[config.mk]
export PLATFORM = ihp-sg13g2
export DESIGN_NAME = ctrl_sequencer
export DESIGN_NICKNAME = d
export VERILOG_FILES = /design/src/rtl/ctrl_sequencer_pkg.sv /design/src/rtl/ctrl_decode.sv /design/src/rtl/ctrl_sequencer.sv
export SDC_FILE = /design/constraint.sdc
export NUM_CORES = 1
export LEC_CHECK = 0
export BUFFER_PORTS_ARGS = -buffer_cell sg13g2_buf_2
export CAP_MARGIN = 20
export CORE_ASPECT_RATIO = 1.4
export CORE_MARGIN = 24
export CORE_UTILIZATION = 50
export CTS_CLUSTER_DIAMETER = 100
export CTS_CLUSTER_SIZE = 5
export DETAILED_ROUTE_END_ITERATION = 10
export PLACE_DENSITY = 0.77
export SLEW_MARGIN = 20
export SYNTH_ARGS = -nofsm -noshare
export SYNTH_HDL_FRONTEND = slang
export SYNTH_SLANG_ARGS = --single-unit
[constraint.sdc]
create_clock -name CLK -period 1.5 [get_ports CLK]
set_input_delay 0.3 -clock CLK [delete_from_list [all_inputs] [get_ports CLK]]
set_output_delay 0.3 -clock CLK [all_outputs]
set_load 0.03 [all_outputs]
[src/rtl/ctrl_sequencer_pkg.sv]
// rtl/ctrl_sequencer_pkg.sv - opcode/funct codes, ALU codes, state encodings, CTRL bit map
package ctrl_sequencer_pkg;

  typedef enum logic [2:0] {
    ST_FETCH  = 3'd0,
    ST_DECODE = 3'd1,
    ST_EXE    = 3'd2,
    ST_MEM    = 3'd3,
    ST_WB     = 3'd4
  } state_e;

  // CTRL bit indices
  localparam int B_PC_LOAD   = 0;
  localparam int B_PC_SEL_1  = 1;
  localparam int B_PC_SEL_2  = 2;
  localparam int B_PC_SEL_3  = 3;
  localparam int B_IR_LOAD   = 4;
  localparam int B_RF_READ   = 6;
  localparam int B_RF_WRITE  = 7;
  localparam int B_R1_SEL_1  = 8;
  localparam int B_SP_LOAD   = 9;
  localparam int B_OP1_SEL_1 = 10;
  localparam int B_OP2_SEL_1 = 11;
  localparam int B_OP2_SEL_2 = 12;
  localparam int B_OP2_SEL_3 = 13;
  localparam int B_OP2_SEL_4 = 14;
  localparam int B_ALU_LSB   = 15;
  localparam int B_MA_SEL_1  = 21;
  localparam int B_MA_SEL_2  = 22;
  localparam int B_MD_SEL_1  = 23;
  localparam int B_MEM_READ  = 24;
  localparam int B_MEM_WRITE = 25;
  localparam int B_WD_SEL_1  = 26;
  localparam int B_WD_SEL_2  = 27;
  localparam int B_WD_SEL_3  = 28;
  localparam int B_WA_SEL_1  = 29;
  localparam int B_WA_SEL_2  = 30;
  localparam int B_WA_SEL_3  = 31;

  // ALU operation codes
  localparam logic [5:0] ALU_NONE = 6'd0;
  localparam logic [5:0] ALU_ADD  = 6'd1;
  localparam logic [5:0] ALU_SUB  = 6'd2;
  localparam logic [5:0] ALU_MUL  = 6'd3;
  localparam logic [5:0] ALU_SHR  = 6'd4;
  localparam logic [5:0] ALU_SHL  = 6'd5;
  localparam logic [5:0] ALU_AND  = 6'd6;
  localparam logic [5:0] ALU_OR   = 6'd7;
  localparam logic [5:0] ALU_NOR  = 6'd8;
  localparam logic [5:0] ALU_SLT  = 6'd9;

  // Opcodes
  localparam logic [5:0] OP_RTYPE = 6'h00;
  localparam logic [5:0] OP_JMP   = 6'h02;
  localparam logic [5:0] OP_JAL   = 6'h03;
  localparam logic [5:0] OP_BEQ   = 6'h04;
  localparam logic [5:0] OP_BNE   = 6'h05;
  localparam logic [5:0] OP_ADDI  = 6'h08;
  localparam logic [5:0] OP_SLTI  = 6'h0a;
  localparam logic [5:0] OP_ANDI  = 6'h0c;
  localparam logic [5:0] OP_ORI   = 6'h0d;
  localparam logic [5:0] OP_LUI   = 6'h0f;
  localparam logic [5:0] OP_PUSH  = 6'h1b;
  localparam logic [5:0] OP_POP   = 6'h1c;
  localparam logic [5:0] OP_MULI  = 6'h1d;
  localparam logic [5:0] OP_LW    = 6'h23;
  localparam logic [5:0] OP_SW    = 6'h2b;

  // R-type funct codes
  localparam logic [5:0] F_SLL = 6'h01;
  localparam logic [5:0] F_SRL = 6'h02;
  localparam logic [5:0] F_JR  = 6'h08;
  localparam logic [5:0] F_ADD = 6'h20;
  localparam logic [5:0] F_SUB = 6'h22;
  localparam logic [5:0] F_AND = 6'h24;
  localparam logic [5:0] F_OR  = 6'h25;
  localparam logic [5:0] F_NOR = 6'h27;
  localparam logic [5:0] F_SLT = 6'h2a;
  localparam logic [5:0] F_MUL = 6'h2c;

  // Write-address source: rd, rt, r31, R0
  localparam logic [1:0] WA_RD  = 2'd0;
  localparam logic [1:0] WA_RT  = 2'd1;
  localparam logic [1:0] WA_R31 = 2'd2;
  localparam logic [1:0] WA_R0  = 2'd3;

  // Write-data source: ALU result, memory data, immediate (lui), return PC (jal)
  localparam logic [1:0] WD_ALU = 2'd0;
  localparam logic [1:0] WD_MEM = 2'd1;
  localparam logic [1:0] WD_IMM = 2'd2;
  localparam logic [1:0] WD_PC  = 2'd3;

  // ALU operation for an R-type funct; ALU_NONE marks jr and unknown functs
  function automatic logic [5:0] funct_alu(input logic [5:0] f);
    case (f)
      F_ADD:   funct_alu = ALU_ADD;
      F_SUB:   funct_alu = ALU_SUB;
      F_MUL:   funct_alu = ALU_MUL;
      F_AND:   funct_alu = ALU_AND;
      F_OR:    funct_alu = ALU_OR;
      F_NOR:   funct_alu = ALU_NOR;
      F_SLT:   funct_alu = ALU_SLT;
      F_SLL:   funct_alu = ALU_SHL;
      F_SRL:   funct_alu = ALU_SHR;
      default: funct_alu = ALU_NONE;
    endcase
  endfunction

endpackage

[src/rtl/ctrl_decode.sv]
// rtl/ctrl_decode.sv - combinational IR + state + ZERO to CTRL word decoder
module ctrl_decode
  import ctrl_sequencer_pkg::*;
#(
  parameter int CTRL_W = 32,
  parameter int DATA_W = 32
) (
  input  state_e              state_i,
  input  logic [DATA_W-1:0]   ir_i,
  input  logic                zero_i,
  output logic [CTRL_W-1:0]   ctrl_o
);

  logic [5:0]        opcode;
  logic [5:0]        funct;
  logic              unused_ir;
  logic [CTRL_W-1:0] exe_w;
  logic [CTRL_W-1:0] mem_w;
  logic [CTRL_W-1:0] wb_w;
  logic [5:0]        alu;
  logic              rf_wr;
  logic [1:0]        wa_k;
  logic [1:0]        wd_k;
  logic              is_push;

  assign opcode    = ir_i[31:26];
  assign funct     = ir_i[5:0];
  assign unused_ir = ^ir_i[25:6];
  assign is_push   = (opcode == OP_PUSH);

  // Per-instruction words: EXE settings, MEM-only strobes, WB-only additions
  always_comb begin
    exe_w = '0;
    mem_w = '0;
    wb_w  = '0;
    alu   = ALU_NONE;
    rf_wr = 1'b0;
    wa_k  = WA_RD;
    wd_k  = WD_ALU;

    exe_w[B_RF_READ] = 1'b1;
    // default next PC is pc+1
    wb_w[B_PC_LOAD]  = 1'b1;
    wb_w[B_PC_SEL_3] = 1'b1;
    wb_w[B_PC_SEL_1] = 1'b1;

    case (opcode)
      OP_RTYPE: begin
        alu = funct_alu(funct);
        if (funct == F_SLL || funct == F_SRL) begin
          exe_w[B_OP2_SEL_3] = 1'b1;
          exe_w[B_OP2_SEL_1] = 1'b1;
          rf_wr = 1'b1;
        end else if (funct == F_JR) begin
          wb_w[B_PC_SEL_1] = 1'b0;
        end else if (alu != ALU_NONE) begin
          exe_w[B_OP2_SEL_4] = 1'b1;
          rf_wr = 1'b1;
        end
      end
      OP_ADDI, OP_SLTI, OP_MULI: begin
        alu = (opcode == OP_ADDI) ? ALU_ADD : (opcode == OP_SLTI) ? ALU_SLT : ALU_MUL;
        exe_w[B_OP2_SEL_2] = 1'b1;
        rf_wr = 1'b1;
        wa_k  = WA_RT;
      end
      OP_ANDI, OP_ORI: begin
        alu   = (opcode == OP_ANDI) ? ALU_AND : ALU_OR;
        rf_wr = 1'b1;
        wa_k  = WA_RT;
      end
      OP_LUI: begin
        rf_wr = 1'b1;
        wa_k  = WA_RT;
        wd_k  = WD_IMM;
      end
      OP_LW: begin
        alu = ALU_ADD;
        exe_w[B_OP2_SEL_2] = 1'b1;
        mem_w[B_MEM_READ]  = 1'b1;
        rf_wr = 1'b1;
        wa_k  = WA_RT;
        wd_k  = WD_MEM;
      end
      OP_SW: begin
        alu = ALU_ADD;
        exe_w[B_OP2_SEL_2] = 1'b1;
        mem_w[B_MEM_WRITE] = 1'b1;
      end
      OP_BEQ, OP_BNE: begin
        alu = ALU_SUB;
        exe_w[B_OP2_SEL_4] = 1'b1;
        if ((opcode == OP_BEQ) ? zero_i : !zero_i)
          wb_w[B_PC_SEL_2] = 1'b1;
      end
      OP_JMP, OP_JAL: begin
        wb_w[B_PC_SEL_3] = 1'b0;
        wb_w[B_PC_SEL_1] = 1'b0;
        if (opcode == OP_JAL) begin
          rf_wr = 1'b1;
          wa_k  = WA_R31;
          wd_k  = WD_PC;
        end
      end
      OP_PUSH, OP_POP: begin
        // stack pointer +/- 1 through op1 = SP, op2 = constant 1
        alu = is_push ? ALU_SUB : ALU_ADD;
        exe_w[B_OP1_SEL_1] = 1'b1;
        exe_w[B_OP2_SEL_3] = 1'b1;
        exe_w[B_R1_SEL_1]  = is_push;
        wb_w[B_SP_LOAD]    = 1'b1;
        if (is_push) begin
          mem_w[B_MEM_WRITE] = 1'b1;
          mem_w[B_MA_SEL_1]  = 1'b1;
          mem_w[B_MD_SEL_1]  = 1'b1;
        end else begin
          mem_w[B_MEM_READ] = 1'b1;
          rf_wr = 1'b1;
          wa_k  = WA_R0;
          wd_k  = WD_MEM;
        end
      end
      default: ;
    endcase

    exe_w[B_ALU_LSB +: 6] = alu;

    if (rf_wr) begin
      wb_w[B_RF_WRITE] = 1'b1;
      case (wa_k)
        WA_RD:   wb_w[B_WA_SEL_3] = 1'b1;
        WA_RT:   begin wb_w[B_WA_SEL_3] = 1'b1; wb_w[B_WA_SEL_1] = 1'b1; end
        WA_R31:  wb_w[B_WA_SEL_2] = 1'b1;
        default: ;
      endcase
      case (wd_k)
        WD_ALU:  wb_w[B_WD_SEL_3] = 1'b1;
        WD_MEM:  begin wb_w[B_WD_SEL_3] = 1'b1; wb_w[B_WD_SEL_1] = 1'b1; end
        WD_IMM:  begin wb_w[B_WD_SEL_3] = 1'b1; wb_w[B_WD_SEL_2] = 1'b1; end
        default: ;
      endcase
    end
  end

  // Select the control word for the state being entered
  always_comb begin
    ctrl_o = '0;
    case (state_i)
      ST_FETCH: begin
        ctrl_o[B_MA_SEL_2] = 1'b1;
        ctrl_o[B_MEM_READ] = 1'b1;
        ctrl_o[B_IR_LOAD]  = 1'b1;
      end
      ST_DECODE: begin
        ctrl_o[B_RF_READ]  = 1'b1;
        ctrl_o[B_R1_SEL_1] = is_push;
      end
      ST_EXE:  ctrl_o = exe_w;
      ST_MEM:  ctrl_o = exe_w | mem_w;
      ST_WB:   ctrl_o = exe_w | wb_w;
      default: ctrl_o = '0;
    endcase
  end

endmodule

[src/rtl/ctrl_sequencer.sv]
// rtl/ctrl_sequencer.sv - 5-state multicycle control FSM with registered CTRL bus
module ctrl_sequencer
  import ctrl_sequencer_pkg::*;
#(
  parameter int CTRL_W = 32,
  parameter int DATA_W = 32
) (
  input  logic              CLK,
  input  logic              RST,
  input  logic [DATA_W-1:0] INSTRUCTION,
  input  logic              ZERO,
  output logic [CTRL_W-1:0] CTRL,
  output logic [2:0]        STATE
);

  state_e            state_q, state_d;
  logic [DATA_W-1:0] ir_q, ir_d;
  logic [CTRL_W-1:0] ctrl_q, ctrl_d;

  // Fixed cyclic sequence; IR reloads only when leaving FETCH
  always_comb begin
    state_d = ST_FETCH;
    ir_d    = ir_q;
    case (state_q)
      ST_FETCH: begin
        state_d = ST_DECODE;
        ir_d    = INSTRUCTION;
      end
      ST_DECODE: state_d = ST_EXE;
      ST_EXE:    state_d = ST_MEM;
      ST_MEM:    state_d = ST_WB;
      default:   state_d = ST_FETCH;
    endcase
  end

  // CTRL is registered, so decode the word for the state being entered
  ctrl_decode #(
    .CTRL_W (CTRL_W),
    .DATA_W (DATA_W)
  ) u_decode (
    .state_i (state_d),
    .ir_i    (ir_d),
    .zero_i  (ZERO),
    .ctrl_o  (ctrl_d)
  );

  // State, IR copy and CTRL registers; reset abandons any instruction in flight
  always_ff @(posedge CLK or negedge RST) begin
    if (!RST) begin
      state_q <= ST_FETCH;
      ir_q    <= '0;
      ctrl_q  <= '0;
    end else begin
      state_q <= state_d;
      ir_q    <= ir_d;
      ctrl_q  <= ctrl_d;
    end
  end

  assign CTRL  = ctrl_q;
  assign STATE = state_q;

endmodule
; Word level (Yosys, flattened, before mapping)
; Cells that the tools add are included.
[word_totals]
in_bits = 35
output_inout_bits = 35
ff_bits = 67
wordCells = 119
[classes]
muxes = 59
n_eq_ne = 35
reduce_logical = 19
bitwise_logic = 2
[op_table]
columns = cell, count
row1 = "6-bit == test, second input constant", 9
row2 = 13-bit case mux with 3 select lines, 1
row3 = "6-bit by 4-bit == test with 1-bit output, second input constant", 6
row4 = 4-bit case mux with 9 select lines, 1
row5 = 6-bit case mux with 6 select lines, 1
row6 = 32-bit two-way mux, 1
row7 = 21-bit by 32-bit bitwise OR with 32-bit output, 1
row8 = 1-bit two-way mux, 28
row9 = 21-bit by 26-bit bitwise OR with 26-bit output, 1
row10 = "6-bit by 2-bit == test with 1-bit output, second input constant", 3
row11 = "6-bit by 5-bit == test with 1-bit output, second input constant", 3
row12 = 6-bit two-way mux, 3
row13 = 1-bit case mux with 2 select lines, 8
row14 = 7-bit case mux with 2 select lines, 1
row15 = 2-bit OR reduction, 7
row16 = "3-bit by 2-bit == test with 1-bit output, second input constant", 4
row17 = "6-bit by 3-bit == test with 1-bit output, second input constant", 2
row18 = 1-bit case mux with 3 select lines, 4
row19 = 3-bit case mux with 4 select lines, 1
row20 = 2-bit two-way mux, 4
row21 = 1-bit case mux with 4 select lines, 2
row22 = 2-bit case mux with 4 select lines, 1
row23 = 4-bit case mux with 2 select lines, 1
row24 = 7-bit OR reduction, 1
row25 = 15 further kinds, 21

; Depth between registers and ports, before layout
; Gate-level depths: netlist (run 1).
[depth]
depth_word = 13
mapped_depth = 8
ltp_nobuf = 6

; By module
; From an unflattened synthesis (run 1), not the netlist that was laid out.
[unflattened]
hier_cells = 250
area_unflattened_um2 = 5370.5
[modules_own_cells]
columns = module, area_per_inst_um2, seq_area_each_um2, n_inst, cells_each
row1 = ctrl_sequencer, 3997.1, 3282.2, 1, 108
row2 = ctrl_decode, 1373.3, 0.0, 1, 142

; Worst setup path before layout (run 1)
; OpenSTA, ideal clock, no wires.
[synth_path]
path_type = register to register
start = reg state_q[1], in the netlist STATE[1]
end = reg ctrl_q[28], in the netlist CTRL[28]
stages_incl_launch_ff = 9
path_slack_ns = 0.216
synth_period_minus_slack_ns = 1.284
required_time_ns = 1.362
n_path_buf = 2
arrival_ns = 1.146
setup_ns = 0.138
path_cell_list = dfrbpq_1 -> or3_1 -> buf_4 -> buf_8 -> nand3_1 -> a21oi_1 -> o21ai_1 -> and2_1 -> a221oi_1
[synth_via]
elab_chain_cells = 13
word_cells_on_any_way = 54
classes_between = eq/ne (28) / mux (16) / bitwise (1) / reduce/logical (9)
[synth_lines]
columns = item, line
row1 = start: declaration, ctrl_sequencer.sv:16  ; state_e state_q, state_d;
row2 = start signal: assignment, ctrl_sequencer.sv:54  ; state_q <= state_d;
row3 = 3-bit zero test, ctrl_sequencer.sv:24  ; case (state_q)
row4 = 32-bit two-way mux, ctrl_sequencer.sv:24
row5 = 6-bit by 2-bit == test with 1-bit output (tied with other cells), "ctrl_sequencer_pkg.sv:95, ctrl_decode.sv:50"
row6 = 4-bit case mux with 9 select lines, ctrl_sequencer_pkg.sv:95  ; case (f)
row7 = 6-bit two-way mux, ctrl_decode.sv:47  ; case (opcode)
row8 = 6-bit nonzero test, ctrl_decode.sv:56  ; end else if (alu != ALU_NONE) begin
row9 = 1-bit two-way mux, ctrl_decode.sv:56
row10 = 1-bit two-way mux, ctrl_decode.sv:54  ; end else if (funct == F_JR) begin
row11 = 1-bit two-way mux, ctrl_decode.sv:50  ; if (funct == F_SLL || funct == F_SRL) begin
row12 = 1-bit case mux with 4 select lines, ctrl_decode.sv:47
row13 = 6-bit two-way mux, ctrl_decode.sv:128  ; if (rf_wr) begin
row14 = 21-bit by 32-bit bitwise OR with 32-bit output, ctrl_decode.sv:160  ; ST_WB: ctrl_o = exe_w | wb_w;
row15 = 7-bit case mux with 2 select lines (*), ctrl_decode.sv:148  ; case (state_i)
row16 = named net ctrl_d[28], ctrl_sequencer.sv:18  ; logic [CTRL_W-1:0] ctrl_q, ctrl_d;
row17 = end signal: assignment, ctrl_sequencer.sv:56  ; ctrl_q <= ctrl_d;
row18 = end: declaration, ctrl_sequencer.sv:18
; The timed path passes the listed nets; every way through them passes the cells marked *. The select of a mux whose other input is x is not followed.
; A chain may end at the register's enable or synchronous reset.

; Worst setup path after layout (run 1)
[layout_path]
start = reg state_q[0], in the netlist STATE[0]
end = reg ctrl_q[28], in the netlist CTRL[28]
; Same word-level chain as after synthesis.

==> results of run 1 <==
==> final timing paths <==
| kind | start | endpoint | slack [ps] |
|---|---|---|---|
| max in group asynchronous | RST | ir_q[29] | 800 |
| hold reg to reg | ir_q[31] | CTRL[27] | 340 |
| setup / recovery | STATE[0] | CTRL[28] | 170 |
| hold / removal | ZERO | CTRL[2] | 270 |
| min in group asynchronous | RST | CTRL[11] | 310 |
| setup reg to reg | STATE[0] | CTRL[28] | 170 |
==> where the power goes <==
| part | switching [W] | internal, W |
|---|---|---|
| sequential | 0.0000177 | 0.00148 |
| combinational | 0.000110 | 0.0000726 |
| clock | 0.000234 | 0.000234 |
==> worst max-delay path: cells and delay by family, from the launching register on <==
| kind | cells | cell delay [ps] |
|---|---|---|
| AND/OR/NAND/NOR | 2 | 340 |
| flip-flops | 1 | 210 |
| buffers and inverters | 2 | 220 |
| AO/OA/AOI/OAI | 4 | 430 |
==> stage by stage <==
stage / instance area, um^2 / util, % / setup WS, ps / std cells
floorplan: 4316 / - / 216.1 / 279
global placement: 4812 / 58.11 / 146.9 / 336
detailed placement: 4812 / 58.11 / 143.8 / 336
CTS: 4981 / 60.14 / 112.9 / 352
global route: 4997 / 60.34 / 42.75 / 354
finish: 4997 / 60.34 / 173.5 / 354
==> synth_stat cells <==
cell type / count / area, um^2
nor4_1: 4 / 43.55
and4_1: 2 / 29.03
a22oi_1: 12 / 130.2
nand2b_1: 12 / 108.9
or3_1: 1 / 12.70
buf_8: 1 / 23.59
a221oi_1: 2 / 29.03
dfrbpq_1: 41 / 2009
nor2_1: 21 / 152.4
a21o_1: 4 / 50.80
nand2_1: 15 / 108.9
a21oi_1: 18 / 163.3
inv_1: 10 / 54.43
nand3_1: 9 / 81.65
and2_2: 1 / 10.89
nor3_2: 2 / 32.66
mux2_1: 14 / 254.0
nor2b_1: 18 / 163.3
and2_1: 16 / 145.2
nand3b_1: 2 / 25.40
or2_1: 2 / 18.14
nor3_1: 22 / 199.6
xor2_1: 2 / 29.03
buf_4: 2 / 29.03
xnor2_1: 3 / 43.55
and3_1: 1 / 12.70
o21ai_1: 19 / 172.4
buf_2: 5 / 45.36
nand4_1: 2 / 21.77
buf_1: 13 / 94.35
tielo: 1 / 7.258
==> area by class of cell <==
cell class,instances,area (um^2)
timing repair buffer,80,704.0
multi-input combinational,204,2039
sequential,41,2009
inverter,10,54.43
tie,3,21.77
clock inverter,7,38.10
clock buffer,9,130.6
fill,462,3284
==> sequential cells by signal (all words and copies together), names as in the netlist <==
| signal | cells |
|---|---|
| STATE | 3 |
| ir_q | 12 |
| CTRL | 26 |
==> routing by layer <==
metal / global-route usage [%] / wire length [um]
Metal5: 0 / 0
Metal4: 0.1671 / 487
Metal3: 8.524 / 3510
Metal2: 16.09 / 4423
==> kinds of logic (layout without fill, tap and decap cells) <==
group                     Yosys count  after routing  share of synthesized area, %
buffers and inverters              31            106                         5.737
DFF                                41             41                         46.69
AOI/OAI and AO/OA                  55             55                         12.69
muxes                              14             14                         5.905
and+or+nand+nor                   130            130                         27.12
other                               1              3                        0.1687
xor gates and xnor gates            5              5                         1.687
==> what timing repair did <==
action / in CTS / in global routing
hold buffers: 0 / 0
setup buffers: 0 / 2
setup endpoints to repair: 0 / 2
==> reports/metrics.cfg, run 1 <==
[run_status]
outcome=finished clean

[worst_setup_path]
end_kind=flop
cp_slowest_cell=dfrbpq_1
crit_arrival_ps=1410
path_cells=or3_1 > buf_8 > buf_2 > a21oi_1 > a22oi_1 > o21ai_1 > and2_1 > a221oi_1
crit_path_max_fanout=8
cp_data_required_time_ps=1590
start_kind=flop
worstRegToRegCells=8
critPathKind=reg2reg
max_stage_delay_ps=210

[sta]
skew_ps=4.869
hold_viol_final=0
tightest_slew_ps=246.2
relSlewSlack_pct=90.18
setup_tns_ps=0
drv_fanout=0
period_share_pct=88.43
finalMaxSlewViolations=0
whs_ps=271.3
min_period_ps=1326
setup_violations=0
grt_setup_unrepaired=false
clock.fmax_mhz=753.9

[cells_and_area]
fin_nets=384
syn_to_final_growth_pct=16.15
final_common_cell=buf_2
drive_above_1_share_pct=18.64
final_cell_mix=buf_2, dfrbpq_1, buf_1
n_antenna_cell=0

[routing]
route.vias.total=2168
first_iter_violations=200
finalWirelength_mm=8.421
drc=0
drt_pass1_iterations=4
final_antenna_net_count=0
wl_per_cell_um=23.79
routed_via_density=6.124

[global_routing]
grt_pass1_wl_mm=13.10
first_global_vias=2080
grt_max_degree=9
antenna_found_initial=0
grt_overflow=0
grt_usage_pct=5.951

[clock_network]
cts.clk_slew.worst_paths_ps=40
cts_sinks=41
cts_inserted_buffers=9
clock_path_buffers=2
cts_tree=built
cts_htree_levels=3
clkLatencyLatePin_ps=220
cts-resized-gates=0
ctsRootBufferMaster=buf_4

[synthesis]
ys_seq_area_share_pct=46.69
syn_inst=277
avgSynthCellArea_um2=15.53
yosysWarningCount=1
synth-seq-cells=41
ys_types=31
syn_area_mm2=0.004302

[min_path]
holdPathStages=3
hold_class=in2reg

[floorplanning]
ios=70
initial_core_util_pct=51.95
die_h_um=157.8
fp.dieArea_mm2=0.01994
rows=28
n_tap_cell=0
die_w_um=126.4
core_mm2=0.008281

[power_and_ir_drop]
power.density_mw_per_mm2=430.9
peakVddDrop_mv=1.783
p_total_w=0.002153
p_leak_nw=228.4

[place]
port_buffers=46
dp_hpwl_mm=6.865
gp_congestion=0.5106

[run]
cap_viol_max_count=0

Power figures use the tool's default switching activity.
==> inputs of run 2 (changes only) <==
--- a/config.mk
+++ b/config.mk
@@ -9,7 +9,7 @@
 export CAP_MARGIN = 20
 export CORE_ASPECT_RATIO = 1.4
 export CORE_MARGIN = 24
-export CORE_UTILIZATION = 50
+export CORE_UTILIZATION = 48
 export CTS_CLUSTER_DIAMETER = 100
 export CTS_CLUSTER_SIZE = 5
 export DETAILED_ROUTE_END_ITERATION = 10
==> constraint.sdc (replaced) <==
create_clock -name CLK -period 1.2 [get_ports CLK]
set_input_delay 0.24 -clock CLK [delete_from_list [all_inputs] [get_ports CLK]]
set_output_delay 0.24 -clock CLK [all_outputs]
set_load 0.03 [all_outputs]
==> run 2 against run 1 <==
Net effect: the flow now finishes with violations (negative setup slack); largest power group unchanged; clock skew rose by 3.8 ps; register-to-register slack got worse by 260 ps; clock power rose by 28%; critical endpoint is now CTRL[7]; fmax rose by 2.8%; critical path depth did not move; worst hold slack got worse by 60 ps; setup slack got worse by 260 ps; largest cell class unchanged; die area rose by 2.7%; routed wire length rose by 14%; sequential power rose by 25%; total power rose by 28%.
==> reports/metrics.cfg, run 2 (synthesized netlist as in run 1, its figures left out) <==
[run_status]
outcome=complete, but fails checks
violations=negative setup slack

[sta]
clock.fmax_mhz=774.9  ; +2.8%
setup_tns_ps=-922.1  ; -922.1 ps
tightest_slew_ps=199.2  ; -46.99 ps
setup_ws_ps=-90.54  ; -264.0 ps
grt_setup_unrepaired=true
period_share_pct=107.5  ; +19 points
relSlewSlack_pct=92.06  ; +1.9 points
drv_fanout=0  ; unchanged
hold_viol_final=0  ; unchanged
min_period_ps=1291  ; -35.96 ps
skew_ps=8.637  ; +3.768 ps
finalMaxSlewViolations=0  ; unchanged
setup_violations=17  ; +17

[routing]
finalWirelength_mm=9.587  ; +14%
routed_via_density=5.872  ; -4.1%
wl_per_cell_um=22.77  ; -4.3%
metal3WireLength_mm=4.076  ; +16%
final_antenna_net_count=0  ; unchanged
first_iter_violations=205  ; +2.5%
drc=0  ; unchanged
wl_metal4_um=560  ; +15%
route.vias.total=2472  ; +14%
wirelength_metal2_mm=4.949  ; +12%
drt_pass1_iterations=4  ; unchanged

[place]
port_buffers=46  ; unchanged
pre_cts_slack_ps=-105.0  ; -248.8 ps
gp_congestion=0.5106  ; unchanged
post_dp_cell_area_mm2=0.005253  ; +9.2%
dp_hpwl_mm=7.729  ; +13%

[cells_and_area]
largest_reg_flops=26  ; unchanged
syn_to_final_growth_pct=31.46
final_common_cell=buf_1
finalInstanceArea_mm2=0.005655  ; +13%
final_cell_mix=buf_1, buf_2, dfrbpq_1
fin_nets=451  ; +17%
postLayoutCoreUtil_pct=67.06  ; +6.7 points
drive_above_1_share_pct=23.28  ; +4.6 points
n_antenna_cell=0  ; unchanged

[power_and_ir_drop]
clkPwrFrac_pct=21.7  ; about the same
p_int_w=0.002271  ; +27%
netSwitchingPower_w=0.0004809  ; +33%
power.density_mw_per_mm2=486.7  ; +13%
swShare_pct=17.47  ; +0.68 points
combPwrFrac_pct=10.0  ; +1.5 points
peakVddDrop_mv=3.235  ; +81%
p_leak_nw=209.6  ; -8.3%
p_seq_share_pct=68.3  ; -1.5 points

[clock_network]
cts_sinks=41  ; unchanged
ctsRootBufferMaster=buf_4
cts.clk_slew.worst_paths_ps=50  ; about the same
clkLatencyLatePin_ps=220  ; about the same
cts_tree=built
cts_inserted_buffers=9  ; unchanged
holdBufCountCts=0  ; unchanged
cts_htree_levels=3  ; unchanged
clock_path_buffers=2  ; unchanged

[run]
cap_viol_max_count=0  ; unchanged

[floorplanning]
rows=28  ; unchanged
fp.dieArea_mm2=0.02048  ; +2.7%
n_tap_cell=0  ; unchanged
ios=70  ; unchanged
core_mm2=0.008433  ; +1.8%
die_h_um=160.0  ; +1.4%
die_w_um=128.0  ; +1.3%
initial_core_util_pct=51.01  ; -0.94 points

[global_routing]
grt_pass1_wl_mm=15.19  ; +16%
grt_max_degree=9  ; unchanged
grt_usage_pct=6.527  ; +0.58 points
first_global_vias=2412  ; +16%
antenna_found_initial=0  ; unchanged
grt_overflow=0  ; unchanged

[worst_setup_path]
end_kind=flop
crit_arrival_ps=1390  ; -20 ps
critPathKind=reg2reg
crit_path_max_fanout=4  ; -4
cp_data_required_time_ps=1300  ; -290 ps
start_kind=flop

[min_path]
hold_class=in2reg

[run 2: path summary, 6_finish.rpt]
path	start	to	slack, ps	cells after the start
worst max-delay path	STATE[2]	CTRL[7]	-90	8
worst min-delay path	INSTRUCTION[2]	ir_q[2]	210	3
worst max register to register	STATE[2]	CTRL[7]	-90	8
worst min register to register	STATE[2]	CTRL[22]	360	1
max in group asynchronous	RST	CTRL[17]	640	3
min in group asynchronous	RST	ir_q[3]	280	1
[run 2: cell type report]
| cell class | count | area (um^2) |
|---|---|---|
| Clock inverter | 7 | 38.10 |
| Timing Repair Buffer | 147 | 1274 |
| Fill cell | 416 | 2778 |
| Inverter | 10 | 58.06 |
| Sequential cell | 41 | 2014 |
| Clock buffer | 9 | 130.6 |
| Multi-Input combinational cell | 204 | 2119 |
| Tie cell | 3 | 21.77 |
[run 2: critical path, cell delays in order (launching register included)]
cell      delay (ps)
dfrbpq_2         200
or3_1            200
buf_2            120
mux2_2           170
o21ai_1           50
a22oi_1          150
buf_1            100
nor3_1           100
a21oi_1           80
[run 2: per-stage QoR]
stage | hold slack (ps) | std cells | total power (W)
3_3_place_gp | 338.1 | 390 | 0.002148
2_1_floorplan | 272.5 | 279 | 0.002031
4_1_cts | 208.5 | 415 | 0.002753
3_5_place_dp | 348.0 | 390 | 0.002154
6_report | 211.4 | 421 | 0.002752
5_1_grt | 214.6 | 421 | 0.002857
[run 2: routing by layer]
| metal | track usage, % | part of all wire, % | up-vias |
|---|---|---|---|
| Metal2 | 17.06 | 52 | 1108 |
| Metal5 | 0 | 0 | - |
| Metal3 | 9.470 | 43 | 94 |
| Metal1 | - | - | 1270 |
| Metal4 | 0.3535 | 5.8 | 0 |
[run 2: power by group through the flow]
| stage | Sequential (W) | Combinational [W] | Clock (W) |
|---|---|---|---|
| 2_1_floorplan | 0.00191 | 0.000122 | 0 |
| 4_1_cts | 0.00188 | 0.000265 | 0.000609 |
| 3_5_place_dp | 0.00190 | 0.000257 | 0 |
| 6_report | 0.00188 | 0.000275 | 0.000598 |
| 5_1_grt | 0.00188 | 0.000301 | 0.000676 |
| 3_3_place_gp | 0.00190 | 0.000250 | 0 |
[run 2: timing repair]
item / 4_1_cts / 5_1_grt
endpoints found under the setup margin: 15 / 23
gates resized for setup: 18 / 9
setup buffers: 9 / 6
pin swaps: 11 / 6
==> inputs of run 3 (changes only) <==
--- a/config.mk
+++ b/config.mk
@@ -13,6 +13,7 @@
 export CTS_CLUSTER_DIAMETER = 100
 export CTS_CLUSTER_SIZE = 5
 export DETAILED_ROUTE_END_ITERATION = 10
+export MAX_ROUTING_LAYER = Metal4
 export PLACE_DENSITY = 0.77
 export SLEW_MARGIN = 20
 export SYNTH_ARGS = -nofsm -noshare
==> run 3 against run 2 <==
Net effect: the run still ends with negative setup slack unresolved; via count fell by 0.81%; worst hold slack improved by 0.90 ps; largest cell class unchanged; non-clock buffer count did not move; design area did not move; critical path type unchanged; clock skew barely moved.
==> reports/metrics.cfg, run 3 (synthesized netlist as in run 1, its figures left out) <==
[routing]
route.vias.total=2452  ; -0.81%
drt_pass1_iterations=4  ; unchanged
final_antenna_net_count=0  ; unchanged
routed_via_density=5.824  ; -0.81%
wl_per_cell_um=22.91  ; +0.59%
finalWirelength_mm=9.644  ; +0.59%
first_iter_violations=241  ; +18%
drc=0  ; unchanged

[clock_network]
cts_sinks=41  ; unchanged
cts.clk_slew.worst_paths_ps=50  ; about the same
clkLatencyLatePin_ps=230  ; about the same
ctsRootBufferMaster=buf_4
cts_tree=built
cts_inserted_buffers=9  ; unchanged
clock_path_buffers=2  ; unchanged
cts_htree_levels=3  ; unchanged

[power_and_ir_drop]
p_leak_nw=209.6  ; unchanged
netSwitchingPower_w=0.0004848  ; +0.80%
p_seq_share_pct=68.2  ; about the same
clkPwrFrac_pct=21.8  ; about the same
combPwrFrac_pct=10.0  ; about the same
peakVddDrop_mv=3.239  ; +0.13%
p_total_w=0.002756  ; +0.14%
power.density_mw_per_mm2=487.3  ; +0.14%
p_int_w=0.002271  ; about the same
swShare_pct=17.59  ; +0.12 points

[worst_setup_path]
cp_slowest_cell=dfrbpq_2
path_cells=or3_1 > buf_2 > mux2_2 > o21ai_1 > a22oi_1 > buf_1 > nor3_1 > a21oi_1
crit_path_max_fanout=4  ; unchanged
crit_arrival_ps=1390  ; about the same
r2r_start=STATE[2]
end_kind=flop
max_stage_delay_ps=200  ; about the same
cp_data_required_time_ps=1300  ; about the same
startpoint=STATE[2]
critPathKind=reg2reg
start_kind=flop

[run_status]
outcome=complete, but fails checks
violations=negative setup slack

[place]
gp_congestion=0.6310  ; +24%
port_buffers=46  ; unchanged
pre_cts_slack_ps=-105.0  ; unchanged
dp_hpwl_mm=7.729  ; unchanged

[sta]
setup_tns_ps=-1022  ; -99.74 ps
tightest_slew_ps=204.0  ; +4.782 ps
relSlewSlack_pct=91.86  ; -0.19 points
hold_viol_final=0  ; unchanged
grt_setup_unrepaired=true
setup_violations=18  ; +1
setup_ws_ps=-89.10  ; +1.435 ps
min_period_ps=1289  ; -1.435 ps
period_share_pct=107.4  ; -0.12 points
drv_fanout=0  ; unchanged
clock.fmax_mhz=775.7  ; +0.11%
skew_ps=8.988  ; +0.3507 ps
whs_ps=212.2  ; +0.8960 ps
finalMaxSlewViolations=0  ; unchanged

[cells_and_area]
drive_above_1_share_pct=23.28  ; unchanged
final_cell_mix=buf_1, buf_2, dfrbpq_1
nFillCells=416  ; unchanged
final_common_cell=buf_1
largest_reg_flops=26  ; unchanged
fin_nets=451  ; unchanged
n_antenna_cell=0  ; unchanged
syn_to_final_growth_pct=31.46  ; unchanged

[floorplanning]
initial_core_util_pct=51.01  ; unchanged
rows=28  ; unchanged
die_h_um=160.0  ; unchanged
fp.dieArea_mm2=0.02048  ; unchanged
core_mm2=0.008433  ; unchanged
ios=70  ; unchanged
n_tap_cell=0  ; unchanged
die_w_um=128.0  ; unchanged

[global_routing]
grt_usage_pct=8.999  ; +2.5 points
grt_overflow=0  ; unchanged
antenna_found_initial=0  ; unchanged
first_global_vias=2425  ; +0.54%
grt_pass1_wl_mm=15.26  ; +0.42%
grt_max_degree=9  ; unchanged

[run]
cap_viol_max_count=0  ; unchanged

[min_path]
hold_class=in2reg
min_from=INSTRUCTION[2]

==> run 3: cell counts in the layout (fill, tap and decap cells not counted) <==
Identical to the previous run, type by type.
==> run 3: layout make-up <==
| class | count | area, um^2 | area share [%] |
|---|---|---|---|
| multi-input combinational | 204 | 2119 | 37.47 |
| sequential | 41 | 2014 | 35.61 |
| timing repair buffer | 147 | 1274 | 22.52 |
| clock buffer | 9 | 130.6 | 2.310 |
| inverter | 10 | 58.06 | 1.027 |
| clock inverter | 7 | 38.10 | 0.6737 |
| tie | 3 | 21.77 | 0.3850 |
==> run 3: final timing paths <==
check,slack (ps),cells past startpoint,to
max in group asynchronous,630,3,CTRL[17]
hold reg to reg,360,1,CTRL[22]
hold / removal,210,3,ir_q[2]
setup reg to reg,-90,8,CTRL[7]
setup / recovery,-90,8,CTRL[7]
min in group asynchronous,290,1,ir_q[3]
==> run 3: power by group through the flow <==
stage / sequential, W / combinational [W] / clock, W
6_report: 0.00188 / 0.000275 / 0.000602
3_3_place_gp: 0.00190 / 0.000250 / 0
3_5_place_dp: 0.00190 / 0.000257 / 0
4_1_cts: 0.00188 / 0.000265 / 0.000609
5_1_grt: 0.00188 / 0.000301 / 0.000676
2_1_floorplan: 0.00191 / 0.000122 / 0
==> run 3: worst max-delay path, delay by kind of cell, from the launching register on <==
family / cells / cell delay (ps)
compound gates: 3 / 280
flops: 1 / 200
buf+inv: 2 / 220
mux: 1 / 170
simple gates: 2 / 300
==> run 3: layer usage <==
layer / wire length, um / part of all wire (%) / up-vias / global-route usage, %
Metal3: 4045 / 42 / 80 / 9.470
Metal5: 0 / 0 / - / -
Metal2: 5184 / 54 / 1101 / 17.10
Metal4: 414 / 4.3 / 0 / 0.3093
Metal1: - / - / 1271 / -
==> run 3: stage by stage <==
stage          utilization (%)  instance area [um^2]  instances
6_report                 67.06                  5655        421
2_1_floorplan                -                  4320        279
4_1_cts                  65.94                  5561        415
3_3_place_gp             62.28                  5253        390
5_1_grt                  67.06                  5655        421
3_5_place_dp             62.28                  5253        390
==> run 3: what timing repair did <==
item | in CTS | in global routing
setup buffers | 9 | 6
pin swaps | 11 | 6
endpoints found under the setup margin | 15 | 23
hold buffers | 0 | 0
gates cloned | 0 | 0
gates resized for setup | 18 | 9
